[config.mk]
export PLATFORM = asap7
export DESIGN_NAME = rx_hs_clk_monitor
export DESIGN_NICKNAME = d
export VERILOG_FILES = /design/src/rtl/rx_hs_clk_monitor.sv
export SDC_FILE = /design/constraint.sdc
export NUM_CORES = 1
export LEC_CHECK = 0
export BUFFER_PORTS_ARGS = -buffer_cell BUFx2_ASAP7_75t_R
export CORE_MARGIN = 1
export CORE_UTILIZATION = 55
export CORNER = BC
export CTS_CLUSTER_SIZE = 24
export DETAILED_ROUTE_END_ITERATION = 7
export PLACE_DENSITY = 0.85
export SYNTH_ARGS = -nofsm -noshare
export SYNTH_HDL_FRONTEND = slang
export SYNTH_SLANG_ARGS = --single-unit
[constraint.sdc]
# times in ps, capacitances in fF
create_clock -name clk -period 480 [get_ports clk]
set_input_delay 48 -clock clk [delete_from_list [all_inputs] [get_ports clk]]
set_output_delay 48 -clock clk [all_outputs]
set_load 10 [all_outputs]
[src/rtl/rx_hs_clk_monitor.sv]
// Monitors N_LANES HS clock lanes: settle, recover clock, flag clock misses.
// Optional per-lane edge counter enabled by defining RX_HS_CLK_EDGE_COUNT_EN.
module rx_hs_clk_monitor #(
  parameter int unsigned N_LANES = 2,
  parameter int unsigned TMR_W   = 8,
  parameter int unsigned TSETTLE = 4
) (
  input  logic                   clk,
  input  logic                   rst,
  input  logic [N_LANES-1:0]     hs_enable_i,
  input  logic [N_LANES-1:0]     clkdp_i,
  input  logic [N_LANES-1:0]     clkdn_i,
  input  logic [TMR_W-1:0]       tclk_miss_i,
  input  logic                   err_clr_i,
  output logic [N_LANES-1:0]     rx_hs_clk_o,
  output logic [N_LANES-1:0]     clk_active_o,
  output logic [N_LANES-1:0]     miss_err_o,
  output logic [16*N_LANES-1:0]  edge_cnt_o
);

  localparam logic [1:0] StStop   = 2'd0;
  localparam logic [1:0] StSettle = 2'd1;
  localparam logic [1:0] StActive = 2'd2;
  localparam logic [1:0] StEnd    = 2'd3;

  localparam int unsigned SetW = (TSETTLE > 1) ? $clog2(TSETTLE) : 1;

  for (genvar i = 0; i < N_LANES; i++) begin : g_lane
    logic [1:0]       state_q, state_d;
    logic [SetW-1:0]  settle_q, settle_d;
    logic [TMR_W-1:0] timer_q, timer_d;
    logic             clkdp_q;
    logic             edge_det;
    logic             timeout;
    logic             miss_q, miss_d;
    logic             active_q;

    assign edge_det = clkdp_i[i] ^ clkdp_q;

    always_comb begin
      state_d  = state_q;
      settle_d = '0;
      timer_d  = '0;
      timeout  = 1'b0;
      case (state_q)
        StStop: begin
          if (hs_enable_i[i]) state_d = StSettle;
        end
        StSettle: begin
          if (settle_q == SetW'(TSETTLE - 1)) state_d = StActive;
          else settle_d = settle_q + 1'b1;
        end
        StActive: begin
          if (!edge_det) timer_d = (&timer_q) ? timer_q : timer_q + 1'b1;
          // Compare the updated timer so the Nth edgeless cycle trips at threshold N.
          if ((tclk_miss_i != '0) && (timer_d >= tclk_miss_i)) begin
            timeout = 1'b1;
            state_d = StEnd;
          end
        end
        StEnd: begin
          if (clkdp_i[i] && clkdn_i[i]) state_d = StStop;
        end
        default: state_d = StStop;
      endcase
      // Disable overrides every transition, including a pending timeout.
      if (!hs_enable_i[i]) begin
        state_d = StStop;
        timeout = 1'b0;
      end
    end

    // Set wins over a same-cycle clear.
    assign miss_d = (miss_q & ~err_clr_i) | timeout;

    always_ff @(posedge clk or posedge rst) begin
      if (rst) begin
        state_q  <= StStop;
        settle_q <= '0;
        timer_q  <= '0;
        clkdp_q  <= 1'b0;
        miss_q   <= 1'b0;
        active_q <= 1'b0;
      end else begin
        state_q  <= state_d;
        settle_q <= settle_d;
        timer_q  <= timer_d;
        clkdp_q  <= clkdp_i[i];
        miss_q   <= miss_d;
        active_q <= (state_d == StActive);
      end
    end

    assign rx_hs_clk_o[i]  = (state_q == StActive) & clkdp_i[i];
    assign clk_active_o[i] = active_q;
    assign miss_err_o[i]   = miss_q;

`ifdef RX_HS_CLK_EDGE_COUNT_EN
    logic [15:0] cnt_q, cnt_d;

    always_comb begin
      cnt_d = cnt_q;
      if ((state_q != StSettle) && (state_d == StSettle)) begin
        cnt_d = '0;
      end else if ((state_q == StActive) && edge_det && (cnt_q != 16'hFFFF)) begin
        cnt_d = cnt_q + 16'd1;
      end
    end

    always_ff @(posedge clk or posedge rst) begin
      if (rst) cnt_q <= '0;
      else     cnt_q <= cnt_d;
    end

    assign edge_cnt_o[16*i +: 16] = cnt_q;
`else
    assign edge_cnt_o[16*i +: 16] = 16'h0000;
`endif
  end

endmodule

# == Word-level counts from Yosys, hierarchy flattened ==
# Cells that the tools add are included.
# totals
ff_bits,30
in_bits,17
out_inout_bits,38
# classes
add_sub_neg,4
order_cmp,2
n_eq_ne,10
mux,28
n_bitwise,9
n_reduce_logical,9
# op_table
op,count
$mux 8,8
$mux 2,12
$add 8x1->8 const B,2
$eq 2x2->1 const B,8
$ge 8x8->1,2
$pmux 2 s4,2
$reduce_and 8->1,2
$reduce_bool 8->1,1
$mux 1,6
$add 2x1->2 const B,2
$and 1x1->1,4
$eq 2x1->1 const B,2
$logic_and 1x1->1,4
$logic_not 2->1,2
$or 1x1->1,2
$xor 1x1->1,2
$not 1->1,1

# == Depth between registers and ports, before layout ==
# Gate-level depths: netlist (run 1).
# depth
ltp_word,10
ltp_mapped,9
ltp_nobuf,7

# == Worst setup path after synthesis (run 1) ==
# No wires, ideal clock.
# synth_timing
kind,reg2reg
from,register g_lane[0].timer_q[1]
to,register g_lane[0].active_q
arrival_ps,222.5
t_required_ps,465.2
path_slack_ps,242.7
stages_incl_launch_ff,9
n_path_buf,1
period_less_slack_ps,237.3
path_cell_list,DFFASRHQNx1 > OR4x1 > BUFx6f > NOR2x1 > OAI21x1 > XNOR2x2 > OA31x2 > OA211x2 > AND3x2
# synth_between
elab_chain_cells,10
# synth_lines
element,line,text
from (decl),31,"logic [TMR_W-1:0] timer_q, timer_d;"
from (signal assigned),87,timer_q <= timer_d;
$add 8x1->8 / $reduce_and 8->1 (equally long branches),54,if (!edge_det) timer_d = (&timer_q) ? timer_q : timer_q + 1'b1;
$mux 8 * (2 in a row),54,
$mux 8 *,45,case (state_q)
$ge 8x8->1 *,56,if ((tclk_miss_i != '0) && (timer_d >= tclk_miss_i)) begin
$logic_and 1x1->1 *,56,
$mux 2 *,56,
$pmux 2 s4 *,45,
$mux 2 *,67,if (!hs_enable_i[i]) begin
$eq 2x2->1 *,90,active_q <= (state_d == StActive);
to (signal assigned),90,
to (decl),36,logic active_q;
# Mark *: on every way between the ends. The rest lies on a longest branch, timed or not. The select of a mux whose other input is x is not followed.

# == Worst setup path in the final report (run 1) ==
# layout_timing
from,register g_lane[0].timer_q[0]
to,register g_lane[0].active_q
# The elaborated chain is that of the path after synthesis.

==> results of run 1 <==
-- kinds of logic (layout without fill, tap and decap cells) --
logic type	Yosys count	after routing	synth area share
buffers and inverters	68	54	0.131
and+or+nand+nor	80	80	0.228
adders and majority gates	6	6	0.0234
AOI/OAI and AO/OA	60	60	0.201
other	2	62	0.00260
DFF	30	30	0.338
xor gates and xnor gates	16	16	0.0766
-- area by class of cell --
type                    instances  area share
multi-input cells             162       0.483
flip-flops and latches         30       0.308
tie cells                      62      0.0735
well taps                      56      0.0443
repair buffers                 22      0.0435
inverters                      24      0.0285
clock buffers                   6      0.0146
clock inverters                 2     0.00395
-- through the flow --
| stage | cells | util | worst slack (ps) | hold WS [ps] | area (µm²) |
|---|---|---|---|---|---|
| after floorplan | 322 | - | 243 | 37.0 | 36.3 |
| after detailed placement | 356 | 0.616 | 216 | 39.4 | 36.2 |
| after global placement | 356 | 0.616 | 221 | 39.4 | 36.2 |
| after global routing | 364 | 0.627 | 205 | 10.5 | 36.9 |
| final | 364 | 0.627 | 212 | 13.1 | 36.9 |
| after CTS | 364 | 0.627 | 214 | 11.6 | 36.9 |
-- flip-flops by register name (all words and copies together), names as in the netlist --
| signal | count |
|---|---|
| g_lane.timer_q | 16 |
| g_lane.clkdp_q | 2 |
| g_lane.active_q | 2 |
| g_lane.settle_q | 4 |
| g_lane.state_q | 4 |
| g_lane.miss_q | 2 |
-- final timing paths --
check	from	end	slack, ps	depth (start not counted)
max	g_lane[0].timer_q[0]$_DFF_PP0_	g_lane[0].active_q$_DFF_PP0_	212	7
min	clkdp_i[0]	g_lane[0].clkdp_q$_DFF_PP0_	13	1
max reg2reg	g_lane[0].timer_q[0]$_DFF_PP0_	g_lane[0].active_q$_DFF_PP0_	212	7
min reg2reg	g_lane[0].miss_q$_DFF_PP0_	g_lane[0].miss_q$_DFF_PP0_	40	1
max in group asynchronous	rst	g_lane[1].timer_q[1]$_DFF_PP0_	398	2
min in group asynchronous	rst	g_lane[0].settle_q[0]$_DFF_PP0_	52	2
-- metal layers --
metal | up-vias | GRT usage
M5 | 0 | 0.0360
M6 | 0 | 0
M7 | - | 0
M1 | 893 | -
M2 | 1241 | 0.155
M3 | 146 | 0.150
M4 | 47 | 0.0216
-- placed cells by master, fill, tap and decap left out, types with 2 or more instances in the layout --
cell / netlist / final
TIELOx1: 1 / 32
DFFASRHQNx1: 30 / 30
TIEHIx1: 1 / 30
BUFx2: 41 / 27
INVx1: 24 / 24
OA21x2: 17 / 17
AND3x1: 15 / 15
OR4x1: 12 / 12
OAI21x1: 11 / 11
AO21x1: 11 / 11
AND2x2: 11 / 11
NOR2x1: 10 / 10
OR3x1: 10 / 10
OA211x2: 9 / 9
XNOR2x2: 8 / 8
NAND2x1: 7 / 7
XOR2x2: 7 / 7
MAJx2: 6 / 6
AOI21x1: 5 / 5
OR2x2: 4 / 4
NAND3x1: 3 / 3
OR5x1: 3 / 3
NOR3x1: 2 / 2
AND4x1: 2 / 2
INVx3: 0 / 2
-- power by group through the flow --
stage	sequential [mW]	clock [mW]	combinational, mW
2_1_floorplan	0.0674	0	0.0561
3_3_place_gp	0.0679	0	0.0563
3_5_place_dp	0.0681	0	0.0567
4_1_cts	0.0662	0.0609	0.0568
5_1_grt	0.0666	0.0639	0.0593
6_report	0.0662	0.0595	0.0570
-- worst max-delay path, cell delays in order (launching register included) --
cell and delay (ps):
DFFASRHQNx1 62, OR4x1 60, NOR2x1 26, OAI21x1 16, XNOR2x2 25, OA31x2 19, OA211x2 24, AND3x2 21
==> impl_metrics.json, run 1 <==
{
  "grt_pass1_wl_um": 946,
  "comb_power_share": 0.312,
  "holdBufCountCts": 0,
  "ys_seq_area_frac": 0.338,
  "powerDensity_nw_per_um2": 4950,
  "path_clk_slew_ps": 23,
  "slew_viol_final": 0,
  "run_status": "finished clean",
  "seq_area_um2": 11.4,
  "wirelength_um": 569,
  "initial_core_util": 0.573,
  "worst-endpoint-required_ps": 505,
  "h-tree-depth": 2,
  "drc": 0,
  "synthTopCellsByCount": "BUFx2, DFFASRHQNx1, INVx1, OA21x2, AND3x1",
  "vias": 2327,
  "io_buffers": 22,
  "m4_length_um": 51,
  "wl_m2_um": 201,
  "fin_crit_sh": 0.558,
  "ant_nets": 0,
  "period_needed_ps": 268,
  "dr.pass1.iters": 4,
  "synth_area_leaders": "DFFASRHQNx1, BUFx2, OA21x2, AND3x1, OAI21x1",
  "routed.top_layer": "M5",
  "end_kind": "flip-flop",
  "synth_top_flop_cell": "DFFASRHQNx1",
  "drt_iter0_drc": 18,
  "io-pin-count": 55,
  "yosysTopAreaCell": "DFFASRHQNx1",
  "synth_seq_cells": 30,
  "grt_util_all_layers": 0.0741,
  "power_uw": 183,
  "timing.final.hold_violations": 0,
  "fill_cells": 331,
  "cts_buffers": 5,
  "yosysTopAreaCellShare": 0.338,
  "cp_max_fo": 12,
  "clk_path_buf_depth": 2,
  "die_x_um": 9.83,
  "gp_congestion": 0.561,
  "area_delta_synth_final_pct": 9.43,
  "max_slew_margin": 0.431,
  "cp.arrival_ps": 293,
  "grt_pass1_vias": 2174,
  "cts_setup_buffers": 0,
  "grt_remaining_overflow": 0,
  "wire_per_inst_um": 1.56,
  "final_nets": 324,
  "synthCells": 262,
  "drive_gt1_frac": 0.315,
  "cap_viol_max_count": 0,
  "sw_frac_of_total": 0.427,
  "tightest_slew_ps": 182,
  "cts_root_buf": "BUFx2",
  "async_flop_share": 1.00,
  "fin_worst_skew_ps": 3.37,
  "rows": 28,
  "finalSetupViolCount": 0,
  "dp_hpwl_um": 460,
  "seqPwrFrac": 0.362,
  "leakage_nw": 18.0,
  "internal-power_uw": 105,
  "fin_setup_tns_ps": 0,
  "p_switching_uw": 78.0,
  "grt_max_degree": 31,
  "pwr-share-clk": 0.326,
  "tritoncts": "built",
  "critPathKind": "flip-flop to flip-flop",
  "min-delay-path-class": "primary input to flip-flop",
  "yosysMostFrequentCell": "BUFx2",
  "core_area_um2": 58.8,
  "startpoint_type": "flip-flop",
  "die_area_um2": 96.6,
  "wl_m3_um": 278,
  "fmax_ghz": 3.74,
  "drt-vias-per-instance": 6.39,
  "synth_area_per_cell_um2": 0.129,
  "floorplan.die.height_um": 9.83,
  "grt_setup_unrepaired": "no",
  "syn-cell-area_um2": 33.7,
  "cts_sinks": 30,
  "ir_drop_v": 0.00109,
  "multi_input_area_um2": 17.8,
  "synth.distinct_cells": 35,
  "post_cts_resized": 0,
  "ys_warn_count": 1,
  "clkLatencyLatePin_ps": 38,
  "diodes": 0
}
Note: power is estimated with default switching activity, not from simulation.
==> run 2: changes to the inputs <==
- ABC_AREA: unset -> 1
- PLACE_DENSITY: 0.85 -> 0.84
- clock period: 480 -> 280 ps (I/O delays scaled with it)
==> run 2 against run 1 <==
  * Count of clock-buffer cells in the layout grew 2
  * Critical path depth grew 3
  * First-iteration DRC count grew 39%
  * Non-clock buffer count grew 3
  * Die area grew 7.2%
  * Worst hold slack lost 11 ps
  * Final cell count grew 13%
  * Critical path type unchanged
  * Highest routed layer unchanged
==> impl_metrics.json, run 2 <==
{
  "timing.hold.ws_ps": 2.00,
  "startpoint_type": "flip-flop",
  "dr.pass1.iters": 2,
  "io-pin-count": 55,
  "critPathKind": "flip-flop to flip-flop",
  "synth_seq_cells": 30,
  "timing.final.hold_violations": 0,
  "run_status": "finished clean",
  "drive_gt1_frac": 0.212,
  "rows": 29,
  "slew_viol_final": 0,
  "largest_reg_flops": 16,
  "final_nets": 370,
  "finalNonFillerCells": 412,
  "floorplan.die.height_um": 10.2,
  "die_area_um2": 104,
  "drt-vias-per-instance": 5.94,
  "gp_congestion": 0.557,
  "grt_setup_unrepaired": "no",
  "cts_root_buf": "BUFx2",
  "diodes": 0,
  "finalSetupViolCount": 0,
  "synth_top_flop_cell": "DFFASRHQNx1",
  "grt_max_degree": 31,
  "finish.utilization": 0.640,
  "pre_cts_slack_ps": 45.4,
  "grt_pass1_wl_mm": 1.04,
  "timing.rr.end": "g_lane[1].miss_q$_DFF_PP0_",
  "synthTopCellsByCount": "INVx1, BUFx2, NOR2x1, DFFASRHQNx1, NAND2x1",
  "fmax_ghz": 4.15,
  "cts_buffers": 5,
  "synth_area_per_cell_um2": 0.121,
  "yosysTopAreaCell": "DFFASRHQNx1",
  "worst-endpoint-required_ps": 304,
  "r2r-start": "g_lane[1].timer_q[5]$_DFF_PP0_",
  "async_flop_share": 1.00,
  "min-delay-path-class": "primary input to flip-flop",
  "yosysMostFrequentCell": "INVx1",
  "period_needed_ps": 241,
  "finalWorstSetupSlack_ps": 38.9,
  "crit_end": "g_lane[1].miss_q$_DFF_PP0_",
  "grt_remaining_overflow": 0,
  "clk_path_buf_depth": 2,
  "final_common_cell": "INVx1",
  "fin_setup_tns_ps": 0,
  "wire_per_inst_um": 1.58,
  "fin_crit_sh": 0.861,
  "synth_area_leaders": "DFFASRHQNx1, NOR2x1, BUFx2, AOI21x1, OAI21x1",
  "place_inst": 401,
  "yosysTopAreaCellShare": 0.309,
  "wirelength_um": 649,
  "clkLatencyLatePin_ps": 37,
  "ys_warn_count": 1,
  "drt_iter0_drc": 25,
  "end_kind": "flip-flop",
  "ys_seq_area_frac": 0.309,
  "leakage_nw": 19.2,
  "reg.largest.list": "g_lane.timer_q x16, g_lane.settle_q x4, g_lane.state_q x4",
  "core_area_um2": 63.4,
  "path_clk_slew_ps": 22,
  "h-tree-depth": 2,
  "drc": 0,
  "synth.distinct_cells": 29,
  "synthCells": 304,
  "area_delta_synth_final_pct": 10.3,
  "reg2reg_slack_ps": 39,
  "ant_nets": 0,
  "tritoncts": "built",
  "powerDensity_nw_per_um2": 8440,
  "top_register": "g_lane.timer_q",
  "cp_max_fo": 4,
  "cp.arrival_ps": 265,
  "fill_cells": 330,
  "dp_hpwl_um": 533,
  "grt_pass1_vias": 2367,
  "initial_core_util": 0.580,
  "io_buffers": 22,
  "tightest_slew_ps": 185,
  "cap_viol_max_count": 0,
  "vias": 2449,
  "reg2reg_depth": 10,
  "cts_sinks": 30,
  "grt_util_all_layers": 0.0805,
  "crit_start": "g_lane[1].timer_q[5]$_DFF_PP0_",
  "max_slew_margin": 0.422,
  "ir_drop_v": 0.00211,
  "final_cell_mix": "INVx1, NOR2x1, TIELOx1",
  "fin_worst_skew_ps": 3.29,
  "die_x_um": 10.2,
  "syn-cell-area_um2": 36.8,
  "cts_setup_buffers": 0
}
-- run 2: cell types whose count changed after synthesis, moves of 10 or more --
cell	change
NOR2x1	+25
OR4x1	-10
OR3x1	-10
AOI21x1	+16
NAND2x1	+17
OA21x2	-14
INVx1	+21
-- run 2: how the worst min path moves through the flow --
stage / start / to / slack (ps) / cells after the start
finish: hs_enable_i[1] / g_lane[1].state_q[1]$_DFF_PP0_ / 2 / 2
floorplan: clkdp_i[0] / g_lane[0].clkdp_q$_DFF_PP0_ / 18 / 0
global route: hs_enable_i[1] / g_lane[1].state_q[1]$_DFF_PP0_ / 0.3 / 2
detailed placement: clkdp_i[1] / g_lane[1].clkdp_q$_DFF_PP0_ / 34 / 1
global placement: clkdp_i[1] / g_lane[1].clkdp_q$_DFF_PP0_ / 34 / 1
CTS: hs_enable_i[0] / g_lane[0].state_q[1]$_DFF_PP0_ / 1 / 2
-- run 2: cell type report --
cell class	instances	area, µm²	area share
Clock buffer	8	0.846	0.0208
Inverter	48	2.16	0.0532
Multi-Input combinational cell	181	20.0	0.492
Sequential cell	30	11.4	0.280
Tap cell	58	1.69	0.0417
Tie cell	62	2.71	0.0668
Timing Repair Buffer	25	1.82	0.0449
-- run 2: worst max-delay path, stage by stage (launching register included) --
cell and delay (ps):
DFFASRHQNx1 53, NOR2x1 20, NAND3x1 31, OAI21x1 15, NAND2x2 16, XOR2x2 28
NAND2x1 10, INVx1 9, AOI21x1 9, AOI21x1 15, OR2x2 18
-- run 2: metal layers --
metal  vias to the layer above  part of all wire  track usage  routed length (µm)
M2                        1312              0.33        0.166                 215
M6                           0                 0            0                   0
M7                           -                 0            0                   0
M5                           0             0.042       0.0269                  27
M3                         162              0.50        0.166                 324
M1                         945                 -            -                   -
M4                          30              0.12       0.0342                  81
-- run 2: stage by stage --
stage,power (mW),cell area (µm²)
after floorplan,0.217,39.4
after global placement,0.217,39.5
after detailed placement,0.218,39.5
after CTS,0.342,40.5
after global routing,0.352,40.6
final,0.342,40.6
-- run 2: cell families (layout without fill, tap and decap cells) --
kind of cell | count (synthesis) | after routing | share of synthesized area
xor gates and xnor gates | 15 | 15 | 0.0662
DFF | 30 | 30 | 0.309
and+or+nand+nor | 116 | 116 | 0.323
AOI/OAI and AO/OA | 50 | 50 | 0.154
buffers and inverters | 91 | 81 | 0.145
other | 2 | 62 | 0.00238
-- run 2: what timing repair did --
item	4_1_cts	5_1_grt
gates resized for setup	0	0
endpoints found under the hold margin	2	1
endpoints found under the setup margin	0	0
hold buffers	2	1
-- run 2: power breakdown --
part / total, mW / internal [mW] / switching (mW)
registers: 0.114 / 0.106 / 0.00740
clock network: 0.125 / 0.0685 / 0.0565
logic: 0.104 / 0.0259 / 0.0779
total: 0.342 / 0.201 / 0.142
